This run uses the IHP SG13G2 PDK with a modified .lib file. The gates' delay, capacitance and power values were changed, so the results differ from those of the original IHP SG13G2. The other PDK files (.lef, .gds, wire RC) are unchanged.

**src/rtl/codec_pkg.sv**
```systemverilog
// Shared constants and helpers for the I2S codec interface: counter geometry,
// clock tap positions and the data-slot window inside each channel half.
package codec_pkg;

    localparam int CNT_W      = 11;
    localparam int DATA_W_DEF = 16;

    localparam int MCLK_BIT  = 1;
    localparam int SCLK_BIT  = 4;
    localparam int LRCLK_BIT = 10;

    localparam int SLOT_LSB = 5;
    localparam int SLOT_W   = 5;
    localparam int IDX_W    = 4;

    localparam logic [SLOT_W-1:0] FIRST_SLOT = 5'd1;
    localparam logic [SLOT_W-1:0] LAST_SLOT  = 5'd16;

    typedef enum logic {
        CH_LEFT  = 1'b0,
        CH_RIGHT = 1'b1
    } chan_e;

    function automatic logic is_data_slot(input logic [SLOT_W-1:0] k);
        return (k >= FIRST_SLOT) && (k <= LAST_SLOT);
    endfunction

endpackage

```
**src/rtl/codec_clk_gen.sv**
```systemverilog
// Free-running frame counter and the edge strobes decoded from it. Each strobe
// is high in the clk whose rising edge performs the named counter transition.
module codec_clk_gen
    import codec_pkg::*;
(
    input  logic             clk,
    input  logic             rst,
    output logic [CNT_W-1:0] cnt,
    output logic             sclk_rise,
    output logic             sclk_fall,
    output logic             lr_rise,
    output logic             frame_wrap
);

    logic [CNT_W-1:0] cnt_r;

    // Frame counter, wraps 2047 -> 0 naturally.
    always_ff @(posedge clk) begin
        if (rst) begin
            cnt_r <= {CNT_W{1'b0}};
        end else begin
            cnt_r <= cnt_r + CNT_W'(1);
        end
    end

    assign cnt        = cnt_r;
    assign sclk_rise  = (cnt_r[SCLK_BIT:0] == 5'b01111);
    assign sclk_fall  = (cnt_r[SCLK_BIT:0] == 5'b11111);
    assign lr_rise    = (cnt_r[LRCLK_BIT-1:0] == 10'h3FF) && (cnt_r[LRCLK_BIT] == 1'b0);
    assign frame_wrap = (&cnt_r);

endmodule

```
**src/rtl/codec_intf.sv**
```systemverilog
// I2S master for the audio codec: generates MCLK/SCLK/LRCLK, deserialises the
// ADC stream into lft_in/rht_in and serialises held DAC words onto SDin.
module codec_intf
    import codec_pkg::*;
#(
    parameter int DATA_W = DATA_W_DEF
) (
    input  logic              clk,
    input  logic              rst,
    output logic              MCLK,
    output logic              SCLK,
    output logic              LRCLK,
    output logic              RSTn,
    input  logic              SDout,
    output logic              SDin,
    output logic [DATA_W-1:0] lft_in,
    output logic [DATA_W-1:0] rht_in,
    output logic              valid,
    input  logic [DATA_W-1:0] lft_out,
    input  logic [DATA_W-1:0] rht_out
);

    logic [CNT_W-1:0]  cnt_s;
    logic              sclk_rise_s;
    logic              sclk_fall_s;
    logic              lr_rise_s;
    logic              frame_wrap_s;

    logic [CNT_W-1:0]  nxt_cnt_s;
    logic [SLOT_W-1:0] rx_slot_s;
    logic [SLOT_W-1:0] tx_slot_s;
    logic [IDX_W-1:0]  tx_idx_s;
    logic [DATA_W-1:0] tx_word_s;
    logic              tx_bit_s;

    logic [DATA_W-1:0] rx_shift_r;
    logic [DATA_W-1:0] lft_in_r;
    logic [DATA_W-1:0] rht_in_r;
    logic [DATA_W-1:0] hold_l_r;
    logic [DATA_W-1:0] hold_r_r;
    logic              valid_r;
    logic              sdin_r;
    logic              rstn_r;

    codec_clk_gen u_clk_gen (
        .clk        (clk),
        .rst        (rst),
        .cnt        (cnt_s),
        .sclk_rise  (sclk_rise_s),
        .sclk_fall  (sclk_fall_s),
        .lr_rise    (lr_rise_s),
        .frame_wrap (frame_wrap_s)
    );

    // SDin changes on the falling SCLK edge, so it must describe the slot being entered.
    assign nxt_cnt_s = cnt_s + CNT_W'(1);
    assign rx_slot_s = cnt_s[SLOT_LSB +: SLOT_W];
    assign tx_slot_s = nxt_cnt_s[SLOT_LSB +: SLOT_W];
    assign tx_idx_s  = IDX_W'(LAST_SLOT - tx_slot_s);

    // Select the outgoing bit for the slot about to start.
    always_comb begin
        tx_word_s = hold_l_r;
        tx_bit_s  = 1'b0;
        if (chan_e'(nxt_cnt_s[LRCLK_BIT]) == CH_RIGHT) begin
            tx_word_s = hold_r_r;
        end else begin
            tx_word_s = hold_l_r;
        end
        if (is_data_slot(tx_slot_s)) begin
            tx_bit_s = tx_word_s[tx_idx_s];
        end else begin
            tx_bit_s = 1'b0;
        end
    end

    // Receive shifter, sample latches, transmit holding registers and codec reset.
    always_ff @(posedge clk) begin
        if (rst) begin
            rx_shift_r <= {DATA_W{1'b0}};
            lft_in_r   <= {DATA_W{1'b0}};
            rht_in_r   <= {DATA_W{1'b0}};
            hold_l_r   <= {DATA_W{1'b0}};
            hold_r_r   <= {DATA_W{1'b0}};
            valid_r    <= 1'b0;
            sdin_r     <= 1'b0;
            rstn_r     <= 1'b0;
        end else begin
            rstn_r  <= 1'b1;
            valid_r <= frame_wrap_s;
            if (sclk_rise_s && is_data_slot(rx_slot_s)) begin
                rx_shift_r <= {rx_shift_r[DATA_W-2:0], SDout};
            end
            if (lr_rise_s) begin
                lft_in_r <= rx_shift_r;
            end
            if (frame_wrap_s) begin
                rht_in_r <= rx_shift_r;
            end
            // Words are taken only at the valid clk so the frame in flight is immune to input changes.
            if (valid_r) begin
                hold_l_r <= lft_out;
                hold_r_r <= rht_out;
            end
            if (sclk_fall_s) begin
                sdin_r <= tx_bit_s;
            end
        end
    end

    assign MCLK   = cnt_s[MCLK_BIT];
    assign SCLK   = cnt_s[SCLK_BIT];
    assign LRCLK  = cnt_s[LRCLK_BIT];
    assign RSTn   = rstn_r;
    assign SDin   = sdin_r;
    assign lft_in = lft_in_r;
    assign rht_in = rht_in_r;
    assign valid  = valid_r;

endmodule

```
**config.mk**
```make
export PLATFORM = ihp-sg13g2
export DESIGN_NAME = codec_intf
export DESIGN_NICKNAME = d
export VERILOG_FILES = /design/src/rtl/codec_pkg.sv /design/src/rtl/codec_clk_gen.sv /design/src/rtl/codec_intf.sv
export SDC_FILE = /design/constraint.sdc
export NUM_CORES = 1
export LEC_CHECK = 0
export ABC_AREA = 1
export BUFFER_PORTS_ARGS = -buffer_cell sg13g2_buf_2
export CAP_MARGIN = 25
export CORE_MARGIN = 22
export CORE_UTILIZATION = 50
export CTS_BUF_LIST = sg13g2_buf_8
export DETAILED_ROUTE_END_ITERATION = 6
export HOLD_SLACK_MARGIN = 0.08
export LIB_FILES = /design/modified/sg13g2_stdcell_typ_1p20V_25C.lib
export PLACE_DENSITY_LB_ADDON = 0.25
export SYNTH_ARGS = -nofsm -noshare
export SYNTH_HDL_FRONTEND = slang
export SYNTH_SLANG_ARGS = --single-unit
```
**constraint.sdc**
```tcl
create_clock -name clk -period 3.6 [get_ports clk]
set_input_delay 0.18 -clock clk [delete_from_list [all_inputs] [get_ports clk]]
set_output_delay 0.18 -clock clk [all_outputs]
set_load 0.005 [all_outputs]
```
**ihp-sg13g2_excerpts/config.mk**
```make
# Some lines of ihp-sg13g2/config.mk
# A value set with ?= is a default, which the design's own settings replace.
export DONT_USE_CELLS += \
sg13g2_lgcp_1 \
sg13g2_sighold \
sg13g2_slgcp_1 \
sg13g2_dfrbp_2
export CORE_MARGIN ?= 17.5
export PLACE_DENSITY ?= 0.65
export MIN_ROUTING_LAYER    ?= Metal2
export MAX_ROUTING_LAYER    ?= Metal5
```
**ihp-sg13g2_excerpts/tech.lef**
```lef
# Some lines of ihp-sg13g2/lef/sg13g2_tech.lef
LAYER Metal1
  TYPE ROUTING ;
  DIRECTION HORIZONTAL ;
  PITCH 0.42 ;
  WIDTH 0.16 ;
END Metal1
LAYER Metal2
  TYPE ROUTING ;
  DIRECTION VERTICAL ;
  PITCH 0.48 ;
  WIDTH 0.20 ;
END Metal2
LAYER Metal3
  TYPE ROUTING ;
  DIRECTION HORIZONTAL ;
  PITCH 0.42 ;
  WIDTH 0.20 ;
END Metal3
LAYER Metal4
  TYPE ROUTING ;
  DIRECTION VERTICAL ;
  PITCH 0.48 ;
  WIDTH 0.20 ;
END Metal4
LAYER Metal5
  TYPE ROUTING ;
  DIRECTION HORIZONTAL ;
  PITCH 0.42 ;
  WIDTH 0.20 ;
END Metal5
# Some lines of ihp-sg13g2/lef/sg13g2_stdcell.lef
SITE CoreSite
  CLASS CORE ;
  SIZE 0.48 BY 3.78 ;
END CoreSite
```
**ihp-sg13g2_excerpts/setRC.tcl**
```tcl
# Some lines of ihp-sg13g2/setRC.tcl
# Resistance in kohm and capacitance in pF, per um of wire. Final timing uses extracted values instead.
set_layer_rc -layer Metal2 -resistance 2.53519E-03 -capacitance 1.69121E-04
set_layer_rc -layer Metal3 -resistance 1.54329E-03 -capacitance 1.82832E-04
set_layer_rc -layer Metal4 -resistance 6.31424E-04 -capacitance 1.66454E-04
set_layer_rc -layer Metal5 -resistance 6.84051E-04 -capacitance 8.57431E-05
set_wire_rc -signal -resistance 2.07259E-03 -capacitance 1.73072E-04
set_wire_rc -clock -resistance 2.48603E-03 -capacitance 1.44812E-04
```
**ihp-sg13g2_excerpts/modified/cells.lib**
```liberty
/* modified .lib: these are not the original PDK's values */
/* Excerpt of the modified library that the flow read. Cells: for some kinds of gate, the type with
   the most total area after synthesis of the first run. Some cells of the worst setup path after
   synthesis of the first run are included. Some of that path's arcs have their delay table, with
   only the index points near the path's slews and loads. Further tables are examples, with their
   first few index points only. Everything else is left out. */
/* /design/modified/sg13g2_stdcell_typ_1p20V_25C.lib (modified) */
library (sg13g2_stdcell_typ_1p20V_25C) {
  delay_model : table_lookup;
  capacitive_load_unit (1,pf);
  leakage_power_unit : "1pW";
  time_unit : "1ns";
  voltage_unit : "1V";
  input_threshold_pct_fall : 50;
  input_threshold_pct_rise : 50;
  nom_voltage : 1.2;
  output_threshold_pct_fall : 50;
  output_threshold_pct_rise : 50;
  slew_lower_threshold_pct_fall : 20;
  slew_lower_threshold_pct_rise : 20;
  slew_upper_threshold_pct_fall : 80;
  slew_upper_threshold_pct_rise : 80;
  power_lut_template (POWER_7x7ds1) {
    variable_1 : input_transition_time;
    variable_2 : total_output_net_capacitance;
  }
  lu_table_template (TIMING_DELAY_7x7ds1) {
    variable_1 : input_net_transition;
    variable_2 : total_output_net_capacitance;
  }
  power_lut_template (passive_POWER_7x1ds1) {
    variable_1 : input_transition_time;
  }
  cell (sg13g2_a21oi_1) {
    area : 9.072;
    cell_leakage_power : 202.624;
    pin (Y) {
      direction : "output";
      function : "!((A1*A2)+B1)";
      timing () {
        related_pin : "A1";
        timing_sense : negative_unate;
        timing_type : combinational;
        cell_rise (TIMING_DELAY_7x7ds1) {
          index_1 ("0.0186, 0.0966");
          index_2 ("0.001, 0.0234");
          values ( \
            "0.0633288, 0.241249", \
            "0.0980745, 0.285069" \
          );
        }
      }
      internal_power () {
        related_pin : "B1";
        rise_power (POWER_7x7ds1) {
          index_1 ("0.0186, 0.0966");
          index_2 ("0.001, 0.0234, 0.039");
          values ( \
            "0.00273393, 0.0032794, 0.00322908", \
            "0.00266146, 0.00297601, 0.00303457" \
          );
        }
      }
    }
    pin (A1) {
      direction : "input";
      capacitance : 0.00331531;
    }
    pin (A2) {
      direction : "input";
      capacitance : 0.00335444;
    }
    pin (B1) {
      direction : "input";
      capacitance : 0.00316612;
    }
  }
  cell (sg13g2_buf_1) {
    area : 7.2576;
    cell_leakage_power : 110.317;
    pin (X) {
      direction : "output";
      function : "A";
    }
    pin (A) {
      direction : "input";
      capacitance : 0.00251236;
    }
  }
  cell (sg13g2_buf_4) {
    area : 14.5152;
    pin (X) {
      direction : "output";
      function : "A";
      timing () {
        related_pin : "A";
        timing_sense : positive_unate;
        timing_type : combinational;
        cell_fall (TIMING_DELAY_7x7ds1) {
          index_1 ("0.0186, 0.0966");
          index_2 ("0.001, 0.0936, 0.156");
          values ( \
            "0.0568246, 0.115248, 0.147474", \
            "0.090859, 0.1502, 0.182569" \
          );
        }
      }
    }
    pin (A) {
      direction : "input";
      capacitance : 0.00410939;
    }
  }
  cell (sg13g2_dfrbpq_1) {
    area : 48.9888;
    cell_leakage_power : 821.931;
    pin (Q) {
      direction : "output";
      function : "IQ";
      timing () {
        related_pin : "CLK";
        timing_sense : non_unate;
        timing_type : rising_edge;
        cell_rise (TIMING_DELAY_7x7ds1) {
          index_1 ("0.0186, 0.0966, 0.174");
          index_2 ("0.001, 0.0234, 0.039");
          values ( \
            "0.190701, 0.270298, 0.323144", \
            "0.236537, 0.316836, 0.369823", \
            "0.267853, 0.348005, 0.400979" \
          );
        }
      }
    }
    pin (CLK) {
      direction : "input";
      capacitance : 0.00304665;
      internal_power () {
        rise_power (passive_POWER_7x1ds1) {
          index_1 ("0.0186, 0.0966");
          values ( \
            "0.0122619, 0.0118332" \
          );
        }
      }
    }
    pin (D) {
      direction : "input";
      capacitance : 0.00156158;
    }
    pin (RESET_B) {
      direction : "input";
      capacitance : 0.00559533;
    }
    ff (IQ,IQN) {
      clear : "RESET_B'";
      clocked_on : "CLK";
      next_state : "D";
    }
  }
  cell (sg13g2_inv_1) {
    area : 5.4432;
    cell_leakage_power : 112.776;
    pin (Y) {
      direction : "output";
      function : "!(A)";
      timing () {
        related_pin : "A";
        timing_sense : negative_unate;
        timing_type : combinational;
        cell_rise (TIMING_DELAY_7x7ds1) {
          index_1 ("0.0186, 0.0966");
          index_2 ("0.001, 0.0234, 0.039");
          values ( \
            "0.0277623, 0.114611, 0.172985", \
            "0.0537751, 0.171962, 0.232662" \
          );
        }
      }
    }
    pin (A) {
      direction : "input";
      capacitance : 0.00332624;
    }
  }
  cell (sg13g2_nand2_1) {
    area : 7.2576;
    cell_leakage_power : 84.4954;
    pin (Y) {
      direction : "output";
      function : "!(A*B)";
    }
    pin (A) {
      direction : "input";
      capacitance : 0.0024819;
    }
    pin (B) {
      direction : "input";
      capacitance : 0.00256118;
    }
  }
  cell (sg13g2_nand4_1) {
    area : 10.8864;
    pin (Y) {
      direction : "output";
      function : "!(A*B*C*D)";
      timing () {
        related_pin : "A";
        timing_sense : negative_unate;
        timing_type : combinational;
        cell_fall (TIMING_DELAY_7x7ds1) {
          index_1 ("0.0186, 0.0966, 0.174, 0.3294");
          index_2 ("0.001, 0.0234");
          values ( \
            "0.0525708, 0.217313", \
            "0.0766211, 0.247941", \
            "0.0935668, 0.278525", \
            "0.11782, 0.333798" \
          );
        }
      }
    }
    pin (A) {
      direction : "input";
      capacitance : 0.00246909;
    }
    pin (B) {
      direction : "input";
      capacitance : 0.00258889;
    }
    pin (C) {
      direction : "input";
      capacitance : 0.002605;
    }
    pin (D) {
      direction : "input";
      capacitance : 0.00257943;
    }
  }
  cell (sg13g2_nor2_1) {
    area : 7.2576;
    cell_leakage_power : 106.142;
    pin (Y) {
      direction : "output";
      function : "!(A+B)";
      internal_power () {
        related_pin : "B";
        rise_power (POWER_7x7ds1) {
          index_1 ("0.0186, 0.0966, 0.174");
          index_2 ("0.001, 0.0234, 0.039");
          values ( \
            "0.00231879, 0.0027525, 0.0027551", \
            "0.0022322, 0.00248956, 0.00252643", \
            "0.00239216, 0.0024666, 0.00248637" \
          );
        }
      }
    }
    pin (A) {
      direction : "input";
      capacitance : 0.00310149;
    }
    pin (B) {
      direction : "input";
      capacitance : 0.00297744;
    }
  }
  cell (sg13g2_nor2b_1) {
    area : 9.072;
    pin (Y) {
      direction : "output";
      function : "!(A+!B_N)";
      timing () {
        related_pin : "A";
        timing_sense : negative_unate;
        timing_type : combinational;
        cell_fall (TIMING_DELAY_7x7ds1) {
          index_1 ("0.0186, 0.0966");
          index_2 ("0.001, 0.0234");
          values ( \
            "0.0181479, 0.0611814", \
            "0.0357557, 0.099424" \
          );
        }
      }
    }
    pin (A) {
      direction : "input";
      capacitance : 0.00298195;
    }
    pin (B_N) {
      direction : "input";
      capacitance : 0.00231125;
    }
  }
  cell (sg13g2_o21ai_1) {
    area : 9.072;
    cell_leakage_power : 127.906;
    pin (Y) {
      direction : "output";
      function : "!((A1+A2)*B1)";
      timing () {
        related_pin : "A1";
        timing_sense : negative_unate;
        timing_type : combinational;
        cell_rise (TIMING_DELAY_7x7ds1) {
          index_1 ("0.0186, 0.0966");
          index_2 ("0.001, 0.0234");
          values ( \
            "0.0895676, 0.29966", \
            "0.127767, 0.343083" \
          );
        }
      }
    }
    pin (A1) {
      direction : "input";
      capacitance : 0.00323669;
    }
    pin (A2) {
      direction : "input";
      capacitance : 0.00320698;
    }
    pin (B1) {
      direction : "input";
      capacitance : 0.00308124;
    }
  }
  cell (sg13g2_tiehi) {
    area : 7.2576;
    cell_leakage_power : 115.552;
    pin (L_HI) {
      direction : "output";
      function : "1";
    }
  }
  cell (sg13g2_xnor2_1) {
    area : 14.5152;
    cell_leakage_power : 266.831;
    pin (Y) {
      direction : "output";
      function : "!(A^B)";
      timing () {
        related_pin : "A";
        timing_sense : non_unate;
        timing_type : combinational;
        cell_rise (TIMING_DELAY_7x7ds1) {
          index_1 ("0.0186, 0.0966, 0.174");
          index_2 ("0.001, 0.0234, 0.039");
          values ( \
            "0.0533082, 0.182687, 0.27082", \
            "0.080299, 0.214211, 0.302701", \
            "0.0970663, 0.24144, 0.330694" \
          );
        }
      }
    }
    pin (A) {
      direction : "input";
      capacitance : 0.00573423;
    }
    pin (B) {
      direction : "input";
      capacitance : 0.00519008;
    }
  }
}
```
# results with the modified .lib
== Cells and area after synthesis of the first run, for the excerpt's cell types ==
{| class="wikitable"
|+ Instances and area
! library cell !! number !! total area (um2)
|-
| dfrbpq_1 || 94 || 4604.9
|-
| nor2_1 || 89 || 645.9
|-
| a21oi_1 || 48 || 435.5
|-
| o21ai_1 || 48 || 435.5
|-
| inv_1 || 67 || 364.7
|-
| nand2_1 || 30 || 217.7
|-
| buf_1 || 27 || 196.0
|-
| xnor2_1 || 6 || 87.1
|-
| nor2b_1 || 6 || 54.4
|-
| buf_4 || 1 || 14.5
|-
| nand4_1 || 1 || 10.9
|-
| tiehi || 1 || 7.3
|-
| other types (11) || 96 || 930.8
|-
| all cells || 514 || 8005.1
|}

== Slew, load and delay along the worst setup path after synthesis of the first run ==
OpenSTA, ideal clock, no wires.

* Path kind: register -> register
* Launch clock arrival: 0.0000 ns

{| class="wikitable"
|+ Arc by arc
! library cell !! timing arc !! transitions !! slew at the input (ns) !! fanout !! output load (pF) !! cell delay (ns)
|-
| dfrbpq_1 || CLK to Q || rise to rise || 0.0000 || 3 || 0.0130 || 0.2222
|-
| nand2_2 || A to Y || rise to fall || 0.0769 || 3 || 0.0117 || 0.0648
|-
| nor3_2 || C to Y || fall to rise || 0.0517 || 5 || 0.0138 || 0.0953
|-
| nand4_1 || A to Y || rise to fall || 0.1039 || 4 || 0.0160 || 0.1941
|-
| nor3_2 || C to Y || fall to rise || 0.1956 || 6 || 0.0189 || 0.1480
|-
| nand3_1 || A to Y || rise to fall || 0.1435 || 1 || 0.0039 || 0.0921
|-
| buf_4 || A to X || fall to fall || 0.0717 || 9 || 0.0262 || 0.0961
|-
| nand2_2 || B to Y || fall to rise || 0.0330 || 8 || 0.0286 || 0.0651
|-
| buf_8 || A to X || rise to rise || 0.0669 || 10 || 0.0303 || 0.0827
|-
| nand2b_1 || B to Y || rise to fall || 0.0279 || 1 || 0.0024 || 0.0431
|-
| nand3_1 || A to Y || fall to rise || 0.0282 || 1 || 0.0023 || 0.0299
|-
| nor2b_1 || B_N to Y || rise to rise || 0.0325 || 1 || 0.0027 || 0.0727
|-
| nand2_1 || B to Y || rise to fall || 0.0374 || 1 || 0.0025 || 0.0435
|-
| nand2_1 || B to Y || fall to rise || 0.0263 || 1 || 0.0025 || 0.0308
|-
| nand2_1 || A to Y || rise to fall || 0.0232 || 1 || 0.0023 || 0.0340
|-
| nor2b_1 || B_N to Y || fall to fall || 0.0304 || 1 || 0.0029 || 0.0569
|-
| nor2b_1 || A to Y || fall to rise || 0.0198 || 1 || 0.0031 || 0.0397
|-
| nor2b_1 || A to Y || rise to fall || 0.0369 || 1 || 0.0016 || 0.0235
|}

* Data arrival time: 1.4346 ns
* Data required time: 3.4573 ns
* Slack: 2.0228 ns

# results with the modified .lib
==> results of run 1 <==
## Yosys cell counts
master and instances:
nor2_1 89, nand2_1 30, nand3b_1 1, nand2b_2 1, inv_1 67, nor2b_1 6
tiehi 1, nor3_1 41, inv_2 1, nand3_1 18, buf_8 2, o21ai_1 48
nand2b_1 24, nand4_1 1, nand2_2 4, xnor2_1 6, buf_1 27, nor4_1 1
dfrbpq_1 94, buf_2 1, buf_4 1, nor3_2 2, a21oi_1 48
## layout make-up
| class | instances | share of cell area (%) |
|---|---|---|
| clock inverter | 2 | 0.112 |
| timing repair buffer | 110 | 9.52 |
| inverter | 68 | 3.81 |
| tie | 94 | 6.99 |
| multi-input combinational | 320 | 28.2 |
| sequential | 94 | 47.2 |
| clock buffer | 17 | 4.11 |
## power groups by stage
stage | clock network, mW | logic, mW | registers (mW)
6_report | 0.773 | 0.0522 | 1.57
5_1_grt | 0.823 | 0.0590 | 1.57
4_1_cts | 0.787 | 0.0508 | 1.57
3_5_place_dp | 0 | 0.0507 | 1.59
3_3_place_gp | 0 | 0.0500 | 1.59
2_1_floorplan | 0 | 0.0272 | 1.59
## state kept, by name, indices dropped and copies added, names as in the netlist, 11 cells and up
register and cells:
lft_in 16, hold_l_r 16, u_clk_gen.cnt 11, hold_r_r 16, rx_shift_r 16, rht_in 16
## path summary, 6_finish.rpt
path	from	endpoint	slack, ns
max	u_clk_gen.cnt[0]	SDin	1.48
min	rst	u_clk_gen.cnt[6]	0.13
max reg2reg	u_clk_gen.cnt[0]	SDin	1.48
min reg2reg	u_clk_gen.cnt[0]	u_clk_gen.cnt[0]	0.33
## cells by family after synthesis
family	count (synthesis)	synth area share [%]
other	1	0.0907
xor gates and xnor gates	6	1.09
AOI/OAI and AO/OA	96	10.9
DFF	94	57.5
buffers and inverters	99	7.98
and+or+nand+nor	218	22.4
## through the flow
step	setup WS [ns]	hold slack (ns)	total power, mW	cells	utilization [%]
final	1.48	0.125	2.40	705	61.9
after global routing	1.25	0.120	2.45	705	61.9
after CTS	1.51	0.118	2.41	705	61.9
after detailed placement	1.52	0.319	1.64	686	59.3
after global placement	1.64	0.309	1.64	686	59.3
after floorplan	2.02	0.290	1.61	607	-
## layer usage
metal	vias up	global-route usage [%]	wire length (µm)	share of wire (%)
Metal5	-	0	0	0
Metal4	0	0.110	425	3.0
Metal3	62	10.2	5950	42
Metal2	1512	17.7	7830	55
Metal1	1995	-	-	-
==> qor.txt, run 1 <==
Status = finished with violations
Failing checks = fanout limit
Cell Int Power = 2.10 mW
Full die area = 29100 µm²
Syn_area_per_cell = 15.6 µm²
Worst min path class = in2reg
CTS Buffer Depth = 2
Clock power share = 32.2%
Post-Route WL = 14200 µm
IO buf count = 72
Psw = 0.300 mW
Synth warn = 1
Fin nets = 740
WL/cell = 20.1 µm
Area grow syn2layout = 21.8%
Yosys reg bits = 94
Max VDD drop = 6.62 mV
Setup TNS = 0 ns
Routed vias/inst = 5.06
First-pass GRT wire length = 22500 µm
Routability congestion estimate = 0.510
Initial core utilization = 50.8%
Buf+Inv Stages, Crit Path = 1
WS Path Type = reg2reg
Register area share after synthesis = 57.5%
Final min period = 2.12 ns
Fmax = 471 MHz
Placed cell area = 9340 µm²
CP arrival = 2.20 ns
Comb power frac = 2.2%
Core area = 15700 µm²
Sequence of cells on the critical path = nand2_2, nor3_2, nand4_1, nor3_2, nand3_1, nand2_2, buf_1, nand2b_1, nand3_1, nand2_1, nor2b_1, nand2_1, nand2_1, nand2_1, nor2b_1, nor2b_1, nor2b_1
Relative slew slack = 87.0%
Post-CTS setup buffers = 0
Fraction of layout cells with a size suffix above 1 = 13.8%
Critical path depth = 17
I/O pin count = 73
Synth top area cells = dfrbpq_1 58%, nor2_1 8.1%, a21oi_1 5.4%
Largest fanout on the critical path = 8
WP data required = 3.68 ns
CTS HTree Levels = 4
Multi-input gate area = 2750 µm²
CTS tree = built
Antenna-violating nets left = 0
GRT Resource Usage Total = 6.78%
Residual DRC count = 0
Synth Cell Area = 8010 µm²
First-pass DRT Iterations = 5
1st-iter DRT viols = 174
Sw Share = 12.5%
CTS resizes = 0
# rows = 33
Antenna fix cells = 0
Fill count = 856
Leak Pwr = 751 nW
Critical Path Slowest Stage Cell = nand3_1
Worst slew pin tran = 0.325 ns
Final setup fails = 0
Root buf cell = buf_8
Synth area leader = dfrbpq_1
Final design instance area without fill = 9750 µm²
DR vias = 3569
Sinks on Clock Net = 94
Final Skew = 0.00439 ns
Gate Count Post-Synth = 514
RSZ-0062 raised after global routing = false
Max-fanout violation count = 1
Clock Latency Late Sink = 0.21 ns
Overflow after GRT = 0
Post-CTS Hold Fix Bufs = 0
Total CTS buffers = 17
Final Hold Vio Count = 0
Max Slew Vio Count = 0
CP startpoint kind = flip-flop
PwrDens = 246 nW/µm²
Synth cell types = 23
Antenna violations before repair = 0
Post-synth top area share = 57.5%
Clk pin slew, worst setup/hold paths = 0.03 ns
Final period util = 58.9%
Slowest stage delay, CP = 0.33 ns
Vias in the first global route = 3637
Worst Reg-to-Reg Cells = 17
Largest net degree at the start of global routing = 17
Die Wd = 171 µm
Die Y = 171 µm
Worst path top cell family by delay = simple AND/OR/NAND/NOR gates
DP HPWL = 11400 µm
Reg power frac = 65.6%
FF+latch area = 4600 µm²
Commonest cells after routing, fill and taps aside = 94 x dfrbpq_1, 94 x tiehi, 89 x nor2_1
Well-Tap Cells = 0
Crit. End Element = flip-flop
Worst hold path depth = 2
Max Cap Viol = 0
Power figures use the tool's default switching activity.
==> inputs of run 2 (changes only) <==
clock period = 1.9 ns   (was 3.6 ns; I/O delays follow)
# results with the modified .lib
==> run 2 against run 1 <==
  * The flow still finishes with violations (fanout limit)
  * Die area unchanged
  * Flip-flop and latch count unchanged
  * Critical path depth increased by 1
  * Cell count increased by 6.0%
  * Combinational power increased to 3.0 times the previous value
  * Non-clock buffer count increased by 42
  * Largest power group unchanged
  * Count of clock-buffer cells in the layout unchanged
  * Via count increased by 5.5%
  * Fmax increased by 18%
  * Worst setup slack got worse by 1.4 ns
==> qor.txt, run 2 (same netlist as run 1, synthesis figures left out) <==
Status = finished with violations
Failing checks = fanout limit
Largest fanout on the critical path = 5
Die Wd = 171 µm
Worst path top cell family by delay = simple AND/OR/NAND/NOR gates
DR vias = 3766
Vias in the first global route = 3878
Post-Route WL = 15100 µm
Commonest cells after routing, fill and taps aside = 94 x tiehi, 93 x dfrbpq_1, 88 x nor2_1
Buf+Inv Stages, Crit Path = 2
Well-Tap Cells = 0
Sequence of cells on the critical path = nand2_2, nor3_2, nand2_1, inv_1, nand2_1, nand2b_1, nand2_1, nand2_1, xnor2_1, buf_2, nand2_1, nor2b_1, nand2_1, nand2_1, nand2_1, nor2b_1, nor2b_1, nor2b_1
Final min period = 1.80 ns
Die Y = 171 µm
1st-iter DRT viols = 218
WS Path Type = reg2reg
CP startpoint kind = flip-flop
Fin nets = 782
CTS tree = built
CTS Buffer Depth = 2
Slowest stage delay, CP = 0.24 ns
Sinks on Clock Net = 94
Flop-to-flop setup slack = 0.1 ns
Final WS setup = 0.0953 ns
Clk pin slew, worst setup/hold paths = 0.03 ns
CP arrival = 1.88 ns
Max VDD drop = 5.97 mV
Final Skew = 0.00368 ns
Largest net degree at the start of global routing = 17
Max-fanout violation count = 1
Overflow after GRT = 0
Most common cell after layout, fill and taps aside = tiehi
Fill count = 811
# rows = 33
Initial core utilization = 50.8%
Fraction of layout cells with a size suffix above 1 = 14.3%
CP most frequent cell = nand2_1
RSZ-0062 raised after global routing = true
First-pass DRT Iterations = 4
Area grow syn2layout = 29.5%
Antenna-violating nets left = 0
Final Hold Vio Count = 0
Routability congestion estimate = 0.516
Residual DRC count = 0
CTS HTree Levels = 4
Final period util = 95.0%
R2R Path Start = u_clk_gen.cnt[0]
Leak Pwr = 689 nW
I/O pin count = 73
Antenna fix cells = 0
Antenna violations before repair = 0
PwrDens = 444 nW/µm²
Max Slew Vio Count = 0
Fmax = 554 MHz
Worst slew pin tran = 0.277 ns
Worst Setup EP = SDin
Worst Reg-to-Reg Cells = 18
Full die area = 29100 µm²
Total CTS buffers = 17
First-pass GRT wire length = 23800 µm
Critical path depth = 18
RR Endpoint = SDin
DP HPWL = 11400 µm
Final setup fails = 0
Final design instance area without fill = 10400 µm²
Origin of the worst setup path = u_clk_gen.cnt[0]
Routed vias/inst = 5.04
Root buf cell = buf_8
Max Cap Viol = 0
Core area = 15700 µm²
Worst slack, placed = 0.00952 ns
Placed cell area = 9390 µm²
Critical Path Slowest Stage Cell = dfrbpq_1
WL/cell = 20.3 µm
Worst min path class = in2reg
Relative slew slack = 89.0%
IO buf count = 72
GRT Resource Usage Total = 7.18%
Clock Latency Late Sink = 0.21 ns
Crit. End Element = flip-flop
WP data required = 1.97 ns
[run 2: cell count changes in the layout (fill, tap and decap cells not counted), sizes merged]
cell,delta
dlygate4sd3,+31
buf,+11
[run 2: metal layers]
metal   vias up  GRT usage, %  routed length, µm
Metal3       67          10.9               6110
Metal4        2         0.236                468
Metal1     2089             -                  -
Metal2     1608          18.5               8540
Metal5        -             0                 21
[run 2: worst min-delay path by stage]
stage                     cells past startpoint  slack (ns)        from          end
after floorplan                               2        0.20  lft_out[0]  hold_l_r[0]
after global placement                        3        0.26  rht_out[8]  hold_r_r[8]
after detailed placement                      3        0.26  rht_out[0]  hold_r_r[0]
after CTS                                     3        0.09  lft_out[9]  hold_l_r[9]
after global routing                          3        0.11  lft_out[9]  hold_l_r[9]
final                                         3        0.12  lft_out[9]  hold_l_r[9]
[run 2: cell type report]
class	count	area, µm²	share of cell area (%)
timing repair buffer	152	1530	14.8
clock buffer	17	401	3.87
multi-input combinational	320	2760	26.6
sequential	94	4610	44.4
inverter	68	374	3.60
tie	94	682	6.58
clock inverter	2	10.9	0.105
[run 2: stage by stage]
step | setup TNS, ns | hold WS, ns | power [mW] | std cells | utilization, %
after floorplan | 0 | 0.205 | 3.06 | 607 | -
after global placement | 0 | 0.262 | 3.11 | 692 | 59.6
after detailed placement | 0 | 0.264 | 3.11 | 692 | 59.6
after CTS | 0 | 0.0929 | 4.63 | 742 | 65.5
after global routing | -0.0410 | 0.108 | 4.71 | 747 | 65.8
final | 0 | 0.116 | 4.60 | 747 | 65.8
[run 2: power by group]
group / internal, mW / switching [mW] / total (mW)
sequential: 2.98 / 0.00229 / 2.98
combinational: 0.0912 / 0.0679 / 0.159
clock: 0.955 / 0.507 / 1.46
[run 2: worst reg2reg max path: stages (launching register included)]
cell	delay, ns
dfrbpq_1	0.24
nand2_2	0.08
nor3_2	0.13
nand2_1	0.13
inv_1	0.12
nand2_1	0.08
nand2b_1	0.06
nand2_1	0.10
nand2_1	0.09
xnor2_1	0.16
buf_2	0.12
nand2_1	0.05
nor2b_1	0.05
nand2_1	0.05
nand2_1	0.04
nand2_1	0.04
nor2b_1	0.07
nor2b_1	0.05
nor2b_1	0.03
[run 2: what timing repair did]
action,CTS,global route
pin swaps,0,5
hold buffers,31,0
resized for setup,1,8
hold endpoints to repair,31,0
endpoints found under the setup margin,1,5
setup buffers,0,5
==> inputs of run 3 (changes only) <==
CELL_PAD_IN_SITES_DETAIL_PLACEMENT = 1   (was default)
CELL_PAD_IN_SITES_GLOBAL_PLACEMENT = 2   (was default)
CORE_MARGIN = 25   (was 22)
CORE_UTILIZATION = 34   (was 50)
PLACE_DENSITY_LB_ADDON = 0.3   (was 0.25)
# results with the modified .lib
==> run 3 against run 2 <==
  * The flow still finishes with violations (fanout limit)
  * Register-to-register slack improved by 0.06 ns
  * Worst hold slack better by 0.036 ns
  * Worst setup slack better by 0.055 ns
  * Sequential power about the same
  * Die area increased by 42%
  * Non-clock buffer count rose by 8
  * Cell area up 0.84%
  * Wire length rose by 11%
==> qor.txt, run 3 (same netlist as run 1, synthesis figures left out) <==
Initial core utilization = 34.7%
Final Skew = 0.00453 ns
Max-fanout violation count = 1
Max Cap Viol = 0
WP data required = 1.98 ns
Relative slew slack = 87.5%
IO buf count = 72
Full die area = 41400 µm²
Routed vias/inst = 4.99
Critical Path Slowest Stage Cell = dfrbpq_1
Reg power frac = 64.7%
Vias in the first global route = 4105
WL/cell = 22.3 µm
Worst path top cell family by delay = simple AND/OR/NAND/NOR gates
Fraction of layout cells with a size suffix above 1 = 13.9%
Final Hold Vio Count = 0
Clk pin slew, worst setup/hold paths = 0.03 ns
Psw = 0.582 mW
DP HPWL = 13100 µm
Residual DRC count = 0
Sequence of cells on the critical path = nand2_2, nor3_2, nand4_1, buf_1, xnor2_1, xnor2_1, inv_1, nand2_1, nor2b_1, nand2_1, nand2_1, nand2_1, nand2_1, nor2b_1, nor2b_1, nor2b_1
PwrDens = 441 nW/µm²
CTS HTree Levels = 4
First-pass DRT Iterations = 4
Commonest cells after routing, fill and taps aside = 94 x dfrbpq_1, 94 x tiehi, 88 x nor2_1
Fin nets = 790
Antenna-violating nets left = 0
CP startpoint kind = flip-flop
1st-iter DRT viols = 131
Comb power frac = 3.5%
I/O pin count = 73
Antenna fix cells = 0
# rows = 40
Largest fanout on the critical path = 5
Status = finished with violations
CP arrival = 1.83 ns
Final period util = 92.1%
Fmax = 572 MHz
Crit. End Element = flip-flop
Well-Tap Cells = 0
Slowest stage delay, CP = 0.25 ns
Buf+Inv Stages, Crit Path = 2
Final setup fails = 0
Root buf cell = buf_8
Failing checks = fanout limit
Max VDD drop = 4.18 mV
GRT Resource Usage Total = 5.58%
Routability congestion estimate = 0.514
CTS tree = built
WS Path Type = reg2reg
Max Slew Vio Count = 0
Post-Route WL = 16800 µm
Overflow after GRT = 0
DP Cell Count = 691
Final WS setup = 0.151 ns
Worst slew pin tran = 0.314 ns
Antenna violations before repair = 0
Clock Latency Late Sink = 0.22 ns
Final min period = 1.75 ns
CTS Buffer Depth = 2
CP most frequent cell = nand2_1
Final Instance Count excl. Fillers = 755
Area grow syn2layout = 30.6%
First-pass GRT wire length = 26500 µm
Worst min path class = in2reg
Leak Pwr = 1450 nW
Cell Int Power = 4.03 mW
DR vias = 3764
Die Wd = 203 µm
Total CTS buffers = 17
Clock power share = 31.9%
Die Y = 203 µm
Sw Share = 12.6%
Largest net degree at the start of global routing = 17
Worst slack, placed = -0.0557 ns
Sinks on Clock Net = 94
Core area = 23100 µm²
## run 3: cell types whose count changed in the layout (fill, tap and decap cells not counted), sizes merged
cell and delta:
dlygate4sd3 +4, buf +4
## run 3: area by class of cell
class	instances	area, µm²
fill	1632	12600
sequential	94	4600
multi-input combinational	320	2770
timing repair buffer	160	1610
tie	94	682
clock buffer	17	401
inverter	68	374
clock inverter	2	10.9
## run 3: power by group through the flow
stage	combinational, mW	sequential (mW)	clock, mW
4_1_cts	0.157	2.98	1.52
3_5_place_dp	0.101	3.01	0
6_report	0.159	2.98	1.47
2_1_floorplan	0.0515	3.01	0
3_3_place_gp	0.0991	3.01	0
5_1_grt	0.176	2.98	1.58
## run 3: final timing paths
| path | startpoint | endpoint | slack (ns) | cells past startpoint |
|---|---|---|---|---|
| setup / recovery | u_clk_gen.cnt[1] | SDin | 0.15 | 16 |
| hold / removal | SDout | rx_shift_r[0] | 0.15 | 3 |
| setup reg to reg | u_clk_gen.cnt[1] | SDin | 0.15 | 16 |
| hold reg to reg | hold_r_r[2] | hold_r_r[2] | 0.33 | 2 |
## run 3: metal layers
metal	share of wire, %	GRT usage (%)	vias to the layer above	wire length [µm]
Metal1	-	-	2105	-
Metal2	59	14.8	1630	9860
Metal3	41	8.22	29	6850
Metal4	0.70	0	0	117
Metal5	0	0	-	0
## run 3: worst min-delay path, stage by stage
cell	delay (ns)
buf_2	0.05
o21ai_1	0.13
a21oi_1	0.05
## run 3: per-stage QoR
stage | hold WS (ns) | utilization [%] | power (mW) | setup TNS, ns | cell area (µm²)
global placement | 0.264 | 40.7 | 3.11 | -0.0295 | 9380
detailed placement | 0.265 | 40.7 | 3.11 | -0.0557 | 9380
finish | 0.152 | 45.3 | 4.61 | 0 | 10500
global route | 0.128 | 45.3 | 4.74 | -0.0175 | 10500
CTS | 0.132 | 45.0 | 4.65 | 0 | 10400
floorplan | 0.205 | - | 3.06 | 0 | 8680
## run 3: repair_timing
action / 4_1_cts / 5_1_grt
setup buffers: 2 / 8
resized for setup: 1 / 5
pin swaps: 0 / 3
setup endpoints to repair: 1 / 5
hold endpoints to repair: 32 / 0
gates cloned: 0 / 0
hold buffers: 35 / 0
